==> src/rtl/bomba_alternador.sv <==
// Duplex pump scheduler: debounces the tank level sensors, alternates the lead
// pump per fill, adds the lag pump on sustained demand and fails over on faults.
module bomba_alternador #(
    parameter int TICK_DIV      = 1000,
    parameter int DEB_TICKS     = 4,
    parameter int MIN_OFF_TICKS = 8,
    parameter int LAG_TICKS     = 16
) (
    input  logic       clk,
    input  logic       rst_n,
    input  logic       ena,
    input  logic [2:0] sensores_i,
    input  logic [1:0] falla_i,
    output logic [1:0] bomba_o,
    output logic       alarma_o,
    output logic       lead_o,
    output logic [2:0] estado_o
);

    // state    | meaning
    // IDLE     | pumps off, waiting for an empty tank
    // RUN_LEAD | lead pump running
    // RUN_BOTH | lead and lag pumps running
    // BLOCK    | minimum off time after a fill or a cleared fault
    // FAULT    | invalid sensor code or both pumps faulted, alarm raised

    localparam int TW = $clog2(TICK_DIV);
    localparam int DW = $clog2(DEB_TICKS + 1);
    localparam int OW = $clog2(MIN_OFF_TICKS + 1);
    localparam int LW = $clog2(LAG_TICKS + 1);

    localparam logic [TW-1:0] TICK_LAST = TW'(TICK_DIV - 1);
    localparam logic [DW-1:0] DEB_MAX   = DW'(DEB_TICKS);
    localparam logic [OW-1:0] OFF_LOAD  = OW'(MIN_OFF_TICKS);
    localparam logic [LW-1:0] LAG_LOAD  = LW'(LAG_TICKS);

    typedef enum logic [2:0] {
        IDLE     = 3'b000,
        RUN_LEAD = 3'b001,
        RUN_BOTH = 3'b010,
        BLOCK    = 3'b011,
        FAULT    = 3'b100
    } state_t;

    logic [2:0]    sens_meta, sens_sync;
    logic [TW-1:0] tick_cnt;
    logic          tick;
    logic [2:0]    cand, level;
    logic [DW-1:0] stable, stable_inc;
    logic          code_ok;

    state_t        state, state_n;
    logic          lead, lead_n;
    logic [1:0]    bomba, bomba_n;
    logic          alarma, alarma_n;
    logic [LW-1:0] lag_cnt, lag_n;
    logic [OW-1:0] off_cnt, off_n;

    assign tick       = (tick_cnt == TICK_LAST);
    assign stable_inc = (stable == DEB_MAX) ? stable : stable + DW'(1);
    assign code_ok    = (level == 3'b000) || (level == 3'b001) ||
                        (level == 3'b011) || (level == 3'b111);

    // Sensor front end resets to "full" so nothing pumps before real data is accepted.
    always_ff @(posedge clk or negedge rst_n) begin
        if (!rst_n) begin
            sens_meta <= 3'b111;
            sens_sync <= 3'b111;
            tick_cnt  <= '0;
            cand      <= 3'b111;
            stable    <= '0;
            level     <= 3'b111;
        end else begin
            sens_meta <= sensores_i;
            sens_sync <= sens_meta;
            tick_cnt  <= tick ? '0 : tick_cnt + TW'(1);
            if (tick) begin
                if (sens_sync == cand) begin
                    stable <= stable_inc;
                    if (stable_inc == DEB_MAX)
                        level <= cand;
                end else begin
                    cand   <= sens_sync;
                    stable <= '0;
                end
            end
        end
    end

    always_ff @(posedge clk or negedge rst_n) begin
        if (!rst_n) begin
            state   <= IDLE;
            lead    <= 1'b0;
            bomba   <= 2'b00;
            alarma  <= 1'b0;
            lag_cnt <= '0;
            off_cnt <= '0;
        end else begin
            state   <= state_n;
            lead    <= lead_n;
            bomba   <= bomba_n;
            alarma  <= alarma_n;
            lag_cnt <= lag_n;
            off_cnt <= off_n;
        end
    end

    always_comb begin
        state_n = state;
        lead_n  = lead;
        lag_n   = lag_cnt;
        off_n   = off_cnt;

        if (tick && (state == RUN_LEAD) && (lag_cnt != '0))
            lag_n = lag_cnt - LW'(1);
        if (tick && (state == BLOCK) && (off_cnt != '0))
            off_n = off_cnt - OW'(1);

        if (!code_ok || (falla_i == 2'b11)) begin
            state_n = FAULT;
        end else if (!ena && (state != FAULT)) begin
            state_n = IDLE;
        end else begin
            case (state)
                IDLE: begin
                    if (level == 3'b000) begin
                        state_n = RUN_LEAD;
                        lag_n   = LAG_LOAD;
                    end
                end
                RUN_LEAD: begin
                    if (level == 3'b111) begin
                        state_n = BLOCK;
                        lead_n  = ~lead;
                        off_n   = OFF_LOAD;
                    end else if (falla_i[lead]) begin
                        lead_n = ~lead;
                        lag_n  = LAG_LOAD;
                    end else if ((lag_cnt == '0) && !level[1] && (falla_i == 2'b00)) begin
                        state_n = RUN_BOTH;
                    end
                end
                RUN_BOTH: begin
                    if (level == 3'b111) begin
                        state_n = BLOCK;
                        lead_n  = ~lead;
                        off_n   = OFF_LOAD;
                    end else if (falla_i[0] ^ falla_i[1]) begin
                        // the healthy pump is pump 1 exactly when pump 0 is faulted
                        state_n = RUN_LEAD;
                        lead_n  = falla_i[0];
                        lag_n   = LAG_LOAD;
                    end
                end
                BLOCK: begin
                    if (off_cnt == '0)
                        state_n = IDLE;
                end
                FAULT: begin
                    if (falla_i == 2'b00) begin
                        state_n = BLOCK;
                        off_n   = OFF_LOAD;
                    end
                end
                default: state_n = IDLE;
            endcase
        end

        case (state_n)
            RUN_LEAD: bomba_n = lead_n ? 2'b10 : 2'b01;
            RUN_BOTH: bomba_n = 2'b11;
            default:  bomba_n = 2'b00;
        endcase
        alarma_n = (state_n == FAULT);
    end

    assign bomba_o  = bomba;
    assign alarma_o = alarma;
    assign lead_o   = lead;
    assign estado_o = state;

endmodule
==> config.mk <==
export PLATFORM = ihp-sg13g2
export DESIGN_NAME = bomba_alternador
export DESIGN_NICKNAME = d
export VERILOG_FILES = /design/src/rtl/bomba_alternador.sv
export SDC_FILE = /design/constraint.sdc
export NUM_CORES = 1
export LEC_CHECK = 0
export ABC_CLOCK_PERIOD_IN_PS = 1400
export BUFFER_PORTS_ARGS = -buffer_cell sg13g2_buf_1
export CAP_MARGIN = 20
export CORE_UTILIZATION = 50
export DETAILED_ROUTE_END_ITERATION = 8
export PLACE_DENSITY = 0.7
export SLEW_MARGIN = 20
export SYNTH_ARGS = -nofsm -noshare
export SYNTH_HDL_FRONTEND = slang
export SYNTH_SLANG_ARGS = --single-unit
==> constraint.sdc <==
create_clock -name clk -period 1.4 [get_ports clk]
set_input_delay 0.07 -clock clk [delete_from_list [all_inputs] [get_ports clk]]
set_output_delay 0.07 -clock clk [all_outputs]
set_load 0.02 [all_outputs]
==> results of run 1 <==
-- per-layer routing --
metal / vias to the layer above / GRT usage / routed length, um
Metal2: 626 / 0.143 / 2800
Metal3: 18 / 0.0805 / 2100
Metal5: - / 0 / 0
Metal1: 803 / - / -
Metal4: 0 / 0 / 145
-- final timing paths --
| path | startpoint | end | slack (ns) | cells past startpoint |
|---|---|---|---|---|
| worst max-delay path | tick_cnt[7] | off_cnt[2] | 0.1 | 6 |
| min in group clk | sens_meta[2] | sens_sync[2] | 0.20 | 0 |
| max in group asynchronous | rst_n | estado_o[0] | 0.86 | 3 |
| worst min register to register | sens_meta[2] | sens_sync[2] | 0.20 | 0 |
| worst min-delay path | rst_n | tick_cnt[0] | 0.14 | 1 |
| worst max register to register | tick_cnt[7] | off_cnt[2] | 0.1 | 6 |
-- state kept, by name, summed over array words and instances, names as in the netlist, 2 cells and up --
register,count
stable,3
lag_cnt,5
off_cnt,4
sens_meta,3
tick_cnt,10
estado_o,2
level,3
cand,3
sens_sync,3
bomba_o,2
-- final cells by class --
class / count / area (um^2)
fillers: 388 / 3080
flip-flops and latches: 40 / 1960
multi-input cells: 150 / 1540
repair buffers: 30 / 249
clock buffers: 9 / 131
inverters: 11 / 59.9
-- critical path: stages, from the launching register on --
cell and delay [ns]:
dfrbpq_1 0.23, nand4_1 0.19, or4_1 0.27, nor4_2 0.20, nor2b_1 0.15, xnor2_1 0.10
nor2_1 0.04
-- synthesized netlist by cell type (all sizes together), types with 5 or more instances --
cell type  number  area share
nand2          17       0.034
xnor2          10       0.040
nor2b           8       0.020
xor2            8       0.032
nand2b          7       0.019
nor3            5       0.013
inv            11       0.017
o21ai          12       0.030
or2             6       0.015
nor4            7       0.030
mux2            5       0.025
nand3           7       0.018
nor2           26       0.052
dfrbpq         40        0.54
a21oi          11       0.028
nand4           6       0.018
-- power groups by stage --
stage,sequential [mW],combinational (mW),clock (mW)
6_report,1.70,0.375,0.470
3_3_place_gp,1.71,0.370,0
5_1_grt,1.71,0.420,0.529
4_1_cts,1.70,0.379,0.487
2_1_floorplan,1.74,0.221,0
3_5_place_dp,1.72,0.373,0
-- per-stage QoR --
step,setup slack [ns],utilization,hold WS [ns],std cells
finish,0.0954,0.561,0.139,240
global route,0.00964,0.561,0.138,240
CTS,0.0966,0.561,0.136,240
detailed placement,0.112,0.536,0.186,228
global placement,0.126,0.536,0.181,228
floorplan,0.226,-,0.121,205
-- cell families (layout without fill, tap and decap cells) --
logic type / Yosys count / count (layout) / synth area share
AOI/OAI and AO/OA: 28 / 28 / 0.0745
xor gates and xnor gates: 18 / 18 / 0.0725
buffers and inverters: 15 / 50 / 0.0272
DFF: 40 / 40 / 0.544
muxes: 5 / 5 / 0.0252
and+or+nand+nor: 99 / 99 / 0.256
==> flow_metrics.py, run 1 <==
metrics = {
    "cts": {
        "cts_num_sinks": 40,
        "cts_tree": "built",
        "clockBufferDepth": 2,
        "cts_resized": 0,
        "clk-insertion-delay-late_ns": 0.22,
        "holdBufCountCts": 3,
        "htreeDepth": 3,
        "post-cts-setup-buffers": 0,
        "cts_buffers": 9,
        "cts-root-buf": "buf_4",
        "path_clk_slew_ns": 0.04,
    },
    "sta": {
        "fin_crit_ns": 1.30,
        "final-hold-violation-count": 0,
        "fin_crit_sh": 0.932,
        "slew_violations": 0,
        "setup_tns_ns": 0,
        "relSlewSlack": 0.877,
        "skew_ns": 0.00462,
        "clock.fmax_ghz": 0.767,
        "setup_viol": 0,
        "rsz0062_at_grt": "false",
        "timing_worst_slew_pin_value_ns": 0.310,
        "drv_fanout": 0,
    },
    "critical_path": {
        "critPathMaxFanout": 5,
        "crit_required_ns": 1.50,
        "arrival_ns": 1.41,
        "crit_type": "flip-flop to flip-flop",
        "crit_path_end_kind": "flip-flop",
        "startpoint_type": "flip-flop",
    },
    "logic_synthesis": {
        "synthFlopType": "dfrbpq_1",
        "ys_types": 28,
        "syn_inst": 205,
        "avgSynthCellArea_um2": 17.6,
        "ys_seq_area_frac": 0.544,
        "synth_area_mm2": 0.00360,
        "yosysWarnings": 1,
        "syn_nets": 213,
        "ys_ff_latch": 40,
    },
    "pwr": {
        "p_total_mw": 2.54,
        "p_per_area_mw_per_mm2": 645,
        "swShare": 0.199,
        "power_frac_clock": 0.185,
        "p_seq_frac": 0.668,
        "internal_power_mw": 2.04,
        "p_sw_mw": 0.506,
        "ir_drop_mv": 3.35,
        "leakagePower_nw": 210,
        "combPwrFrac": 0.147,
    },
    "place": {
        "gp_congestion": 0.459,
        "io_buffers": 14,
        "dp_hpwl_um": 3870,
        "detailed_place.area_mm2": 0.00376,
    },
    "floorplanning": {
        "num_rows": 22,
        "die_area_mm2": 0.0144,
        "tapCellCount": 0,
        "core_area_mm2": 0.00703,
        "die_h_um": 120,
        "initial_utilization": 0.513,
        "die_x_um": 120,
        "io_pins": 15,
    },
    "route": {
        "antenna_left": 0,
        "drc": 0,
        "via_per_inst": 6.03,
        "wire_per_inst_um": 21.0,
        "drt-pass1-iter-count": 4,
        "vias": 1447,
        "drt_wl_total_um": 5040,
        "drt_iter0_drc": 75,
    },
    "cells_and_area": {
        "fin_nets": 250,
        "final_cell_area_mm2": 0.00394,
        "diodes": 0,
        "final_cell_mix": "40 x dfrbpq_1, 26 x nor2_1, 25 x buf_1",
        "layout_commonest_cell": "dfrbpq_1",
        "drive_gt1_frac": 0.0625,
        "area_delta_synth_final_pct": 9.47,
    },
    "job": {
        "maxCapViolCount": 0,
    },
    "global_routing": {
        "grt_pass1_wl_um": 8510,
        "gr-total-overflow": 0,
        "grtUsageTotal": 0.0539,
        "grt_antenna_before_repair": 0,
        "grt_pass1_vias": 1477,
        "grt_max_degree": 9,
    },
    "outcome": {
        "outcome": "completed",
    },
    "hold_path": {
        "holdCritPathClass": "input pin to asynchronous set/reset pin",
    },
}
Power figures use the tool's default switching activity.
==> run 2, diff against run 1 <==
- CTS_BUF_LIST: not set -> sg13g2_buf_4 sg13g2_buf_8
- GPL_TIMING_DRIVEN: not set -> 0
- PLACE_DENSITY: 0.7 -> 0.79
==> flow_metrics.py, run 2 (synthesized netlist as in run 1, its figures left out) <==
metrics = {
    "outcome": {
        "outcome": "completed",
    },
    "route": {
        "drt_iter0_drc": 29,
        "vias": 1468,
        "drt-pass1-iter-count": 4,
        "antenna_left": 0,
        "drc": 0,
        "wire_per_inst_um": 21.6,
        "drt_wl_total_um": 5240,
        "via_per_inst": 6.04,
    },
    "cells_and_area": {
        "largest_reg_flops": 10,
        "nFillCells": 379,
        "drive_gt1_frac": 0.0823,
        "final_cell_area_mm2": 0.00400,
        "fin_nets": 253,
        "layout_commonest_cell": "dfrbpq_1",
        "fin_util": 0.570,
        "diodes": 0,
        "largestRegisters": "tick_cnt: 10 flops, lag_cnt: 5 flops, off_cnt: 4 flops",
        "final_cell_mix": "40 x dfrbpq_1, 27 x buf_1, 26 x nor2_1",
        "area_delta_synth_final_pct": 11.1,
        "regMostFlops": "tick_cnt",
    },
    "sta": {
        "relSlewSlack": 0.851,
        "final-hold-violation-count": 0,
        "setup_viol": 0,
        "slew_violations": 0,
        "rsz0062_at_grt": "true",
        "fin_crit_ns": 1.30,
        "skew_ns": 0.00508,
        "timing_worst_slew_pin_value_ns": 0.374,
        "fin_crit_sh": 0.928,
        "final.setup.worst_slack_ns": 0.101,
        "drv_fanout": 0,
        "setup_tns_ns": 0,
        "clock.fmax_ghz": 0.770,
    },
    "pwr": {
        "power_frac_clock": 0.182,
        "internal_power_mw": 2.05,
        "p_per_area_mw_per_mm2": 642,
        "combPwrFrac": 0.164,
        "leakagePower_nw": 208,
        "swShare": 0.203,
        "ir_drop_mv": 3.68,
        "p_seq_frac": 0.654,
        "p_sw_mw": 0.521,
    },
    "cts": {
        "htreeDepth": 3,
        "cts-root-buf": "buf_4",
        "path_clk_slew_ns": 0.04,
        "cts_num_sinks": 40,
        "cts_buffers": 9,
        "clockBufferDepth": 2,
        "cts_tree": "built",
        "clk-insertion-delay-late_ns": 0.22,
    },
    "global_routing": {
        "grt_pass1_wl_um": 8550,
        "grt_max_degree": 9,
        "grtUsageTotal": 0.0535,
        "grt_antenna_before_repair": 0,
        "grt_pass1_vias": 1475,
        "gr-total-overflow": 0,
    },
    "floorplanning": {
        "die_x_um": 120,
        "io_pins": 15,
        "initial_utilization": 0.513,
        "core_area_mm2": 0.00703,
        "tapCellCount": 0,
        "die_area_mm2": 0.0144,
        "num_rows": 22,
        "die_h_um": 120,
    },
    "critical_path": {
        "cp_top_family": "simple AND/OR/NAND/NOR gates",
        "critPathMaxFanout": 7,
        "crit_type": "flip-flop to flip-flop",
        "crit_buf_inv": 1,
        "crit_required_ns": 1.50,
        "slowest_stage": "dfrbpq_1",
        "slowest_delay_ns": 0.23,
        "arrival_ns": 1.40,
        "startpoint_type": "flip-flop",
        "crit_path_end_kind": "flip-flop",
        "cp_cell_sequence": "nand4_1 -> or4_1 -> buf_4 -> nor4_2 -> nand2_1 -> xor2_1 -> nor2_1",
    },
    "place": {
        "gp_congestion": 0.455,
        "dp_hpwl_um": 3960,
        "detailed_place.area_mm2": 0.00378,
        "io_buffers": 14,
        "place_ws_ns": 0.0520,
    },
    "hold_path": {
        "holdCritPathClass": "input pin to asynchronous set/reset pin",
    },
    "job": {
        "maxCapViolCount": 0,
    },
}
[run 2: cell count changes in the layout (fill, tap and decap cells not counted)]
| cell | previous run | this run |
|---|---|---|
| buf_1 | 25 | 27 |
| nor4_1 | 4 | 2 |
| nor4_2 | 3 | 5 |
| a21oi_1 | 11 | 10 |
| a21oi_2 | 0 | 1 |
| buf_4 | 9 | 10 |
| nand2_1 | 17 | 16 |
| nand2_2 | 0 | 1 |
[run 2: through the flow]
step	hold WS, ns	std cells	power, mW
final	0.0447	243	2.57
after global routing	0.0354	243	2.69
after CTS	0.0406	241	2.58
after detailed placement	0.180	229	2.10
after global placement	0.180	219	2.07
after floorplan	0.121	205	1.97
[run 2: worst paths after layout]
path	to	slack [ns]	startpoint	depth (start not counted)
min in group clk	sens_sync[2]	0.20	sens_meta[2]	0
worst max-delay path	lag_cnt[3]	0.10	tick_cnt[7]	7
worst min register to register	sens_sync[2]	0.20	sens_meta[2]	0
worst max register to register	lag_cnt[3]	0.10	tick_cnt[7]	7
max in group asynchronous	sens_meta[2]	0.69	rst_n	4
worst min-delay path	off_cnt[2]	0.04	rst_n	1
[run 2: per-layer routing]
metal	routed length, um	up-vias	track usage
Metal1	-	811	-
Metal2	2950	643	0.144
Metal3	2200	14	0.0782
Metal4	90	0	0
Metal5	0	-	0
[run 2: repair_timing]
action	CTS	global route
hold buffers	3	0
resized for setup	0	5
hold endpoints to repair	3	0
setup buffers	0	2
setup endpoints to repair	0	11
[run 2: power by group through the flow]
stage | Sequential (mW) | Combinational [mW] | Clock [mW]
4_1_cts | 1.68 | 0.412 | 0.483
5_1_grt | 1.69 | 0.471 | 0.530
3_5_place_dp | 1.70 | 0.405 | 0
3_3_place_gp | 1.72 | 0.355 | 0
6_report | 1.68 | 0.421 | 0.468
2_1_floorplan | 1.74 | 0.221 | 0
[run 2: cell type report]
type	count	area, um^2	share of cell area
timing repair buffer	29	240	0.0598
clock buffer	9	131	0.0326
multi-input combinational	150	1570	0.393
buffer	4	38.1	0.00952
inverter	11	59.9	0.0150
sequential	40	1960	0.490
==> run 3, diff against run 2 <==
- CORE_UTILIZATION: 50 -> 60
- PLACE_DENSITY: 0.79 -> 0.91
==> flow_metrics.py, run 3 (synthesized netlist as in run 1, its figures left out) <==
metrics = {
    "route": {
        "vias": 1577,
        "antenna_left": 0,
        "via_per_inst": 6.38,
        "drt_iter0_drc": 113,
        "routed-wl-metal4_um": 234,
        "drc": 0,
        "wl_metal2_um": 3000,
        "drt-pass1-iter-count": 4,
        "wire_per_inst_um": 22.3,
        "drt_wl_total_um": 5500,
        "routed-wl-metal3_um": 2250,
    },
    "outcome": {
        "outcome": "completed",
    },
    "cells_and_area": {
        "final_cells": 247,
        "fin_nets": 257,
        "fin_util": 0.695,
        "diodes": 0,
        "drive_gt1_frac": 0.0810,
        "largestRegisters": "tick_cnt: 10 flops, lag_cnt: 5 flops, off_cnt: 4 flops",
        "final_cell_mix": "40 x dfrbpq_1, 31 x buf_1, 25 x nor2_1",
        "layout_commonest_cell": "dfrbpq_1",
        "nFillCells": 263,
        "area_delta_synth_final_pct": 12.1,
        "final_cell_area_mm2": 0.00404,
        "regMostFlops": "tick_cnt",
        "largest_reg_flops": 10,
    },
    "critical_path": {
        "worstRegToRegCells": 6,
        "r2r_slack_ns": 0.06,
        "crit_type": "flip-flop to flip-flop",
        "arrival_ns": 1.45,
        "r2r-end": "lag_cnt[4]",
        "critPathMaxFanout": 8,
        "crit_required_ns": 1.51,
        "crit_path_end_kind": "flip-flop",
        "r2r_start": "alarma_o",
        "startpoint_type": "flip-flop",
    },
    "floorplanning": {
        "num_rows": 20,
        "die_area_mm2": 0.0127,
        "die_h_um": 112,
        "tapCellCount": 0,
        "core_area_mm2": 0.00581,
        "io_pins": 15,
        "die_x_um": 112,
        "initial_utilization": 0.620,
    },
    "sta": {
        "drv_fanout": 0,
        "final-hold-violation-count": 0,
        "clock.fmax_ghz": 0.749,
        "final.setup.worst_slack_ns": 0.0647,
        "setup_viol": 0,
        "timing_worst_slew_pin_value_ns": 0.339,
        "fin_crit_ns": 1.34,
        "slew_violations": 0,
        "rsz0062_at_grt": "true",
        "fin_crit_sh": 0.954,
        "skew_ns": 0.00748,
        "relSlewSlack": 0.865,
    },
    "place": {
        "detailed_place.area_mm2": 0.00378,
        "dp_hpwl_um": 3880,
        "io_buffers": 14,
        "place_inst": 229,
        "place_ws_ns": 0.0407,
        "gp_congestion": 0.457,
    },
    "cts": {
        "path_clk_slew_ns": 0.05,
        "cts_num_sinks": 40,
        "cts_tree": "built",
        "cts-root-buf": "buf_4",
        "htreeDepth": 3,
        "clockBufferDepth": 2,
        "cts_buffers": 9,
        "clk-insertion-delay-late_ns": 0.22,
    },
    "pwr": {
        "p_total_mw": 2.58,
        "ir_drop_mv": 4.02,
        "p_per_area_mw_per_mm2": 639,
        "leakagePower_nw": 133,
    },
    "global_routing": {
        "grtUsageTotal": 0.0622,
        "grt_antenna_before_repair": 0,
        "grt_pass1_vias": 1499,
        "gr-total-overflow": 0,
        "grt_pass1_wl_um": 8680,
        "grt_max_degree": 9,
    },
    "hold_path": {
        "holdCritPathClass": "input pin to asynchronous set/reset pin",
    },
    "job": {
        "maxCapViolCount": 0,
    },
}
## run 3: cell count changes in the layout (fill, tap and decap cells not counted), sizes merged
cell  change
buf       +4
## run 3: routing by layer
metal   up-vias  track usage  part of all wire
Metal2      702        0.161              0.55
Metal3       51       0.0939              0.41
Metal1      822            -                 -
Metal5        -            0            0.0022
Metal4        2      0.00230             0.043
## run 3: critical path: stages (launching register included)
cell      delay (ns)
dfrbpq_1        0.18
buf_1           0.15
nand2b_1        0.14
o21ai_1         0.18
nand2_1         0.19
a21oi_1         0.25
a21o_1          0.12
## run 3: power breakdown
part	switching [mW]	total (mW)	internal, mW
combinational	0.253	0.420	0.166
sequential	0.0383	1.68	1.64
clock	0.243	0.478	0.235
## run 3: what timing repair did
item	4_1_cts	5_1_grt
resized for setup	0	5
setup buffers	0	6
setup endpoints to repair	0	8
hold endpoints to repair	3	0
hold buffers	3	0
## run 3: stage by stage
stage,hold slack (ns),setup TNS [ns]
final,0.185,0
after global routing,0.190,-0.0421
after CTS,0.181,0
after detailed placement,0.178,0
after global placement,0.176,0
after floorplan,0.121,0
## run 3: final cells by class
type / count / area (um^2) / area share
timing repair buffer: 33 / 269 / 0.0665
multi-input combinational: 150 / 1580 / 0.391
clock buffer: 9 / 131 / 0.0324
buffer: 4 / 38.1 / 0.00944
sequential: 40 / 1960 / 0.485
inverter: 11 / 59.9 / 0.0148
## run 3: worst max-delay path by stage
stage | startpoint | to | slack [ns] | depth (start not counted)
floorplan | tick_cnt[7] | off_cnt[2] | 0.23 | 7
global placement | tick_cnt[7] | off_cnt[2] | 0.13 | 7
detailed placement | tick_cnt[7] | cand[0] | 0.04 | 5
CTS | tick_cnt[7] | cand[0] | 0.03 | 5
global route | alarma_o | lag_cnt[4] | -0.02 | 6
finish | alarma_o | lag_cnt[4] | 0.06 | 6
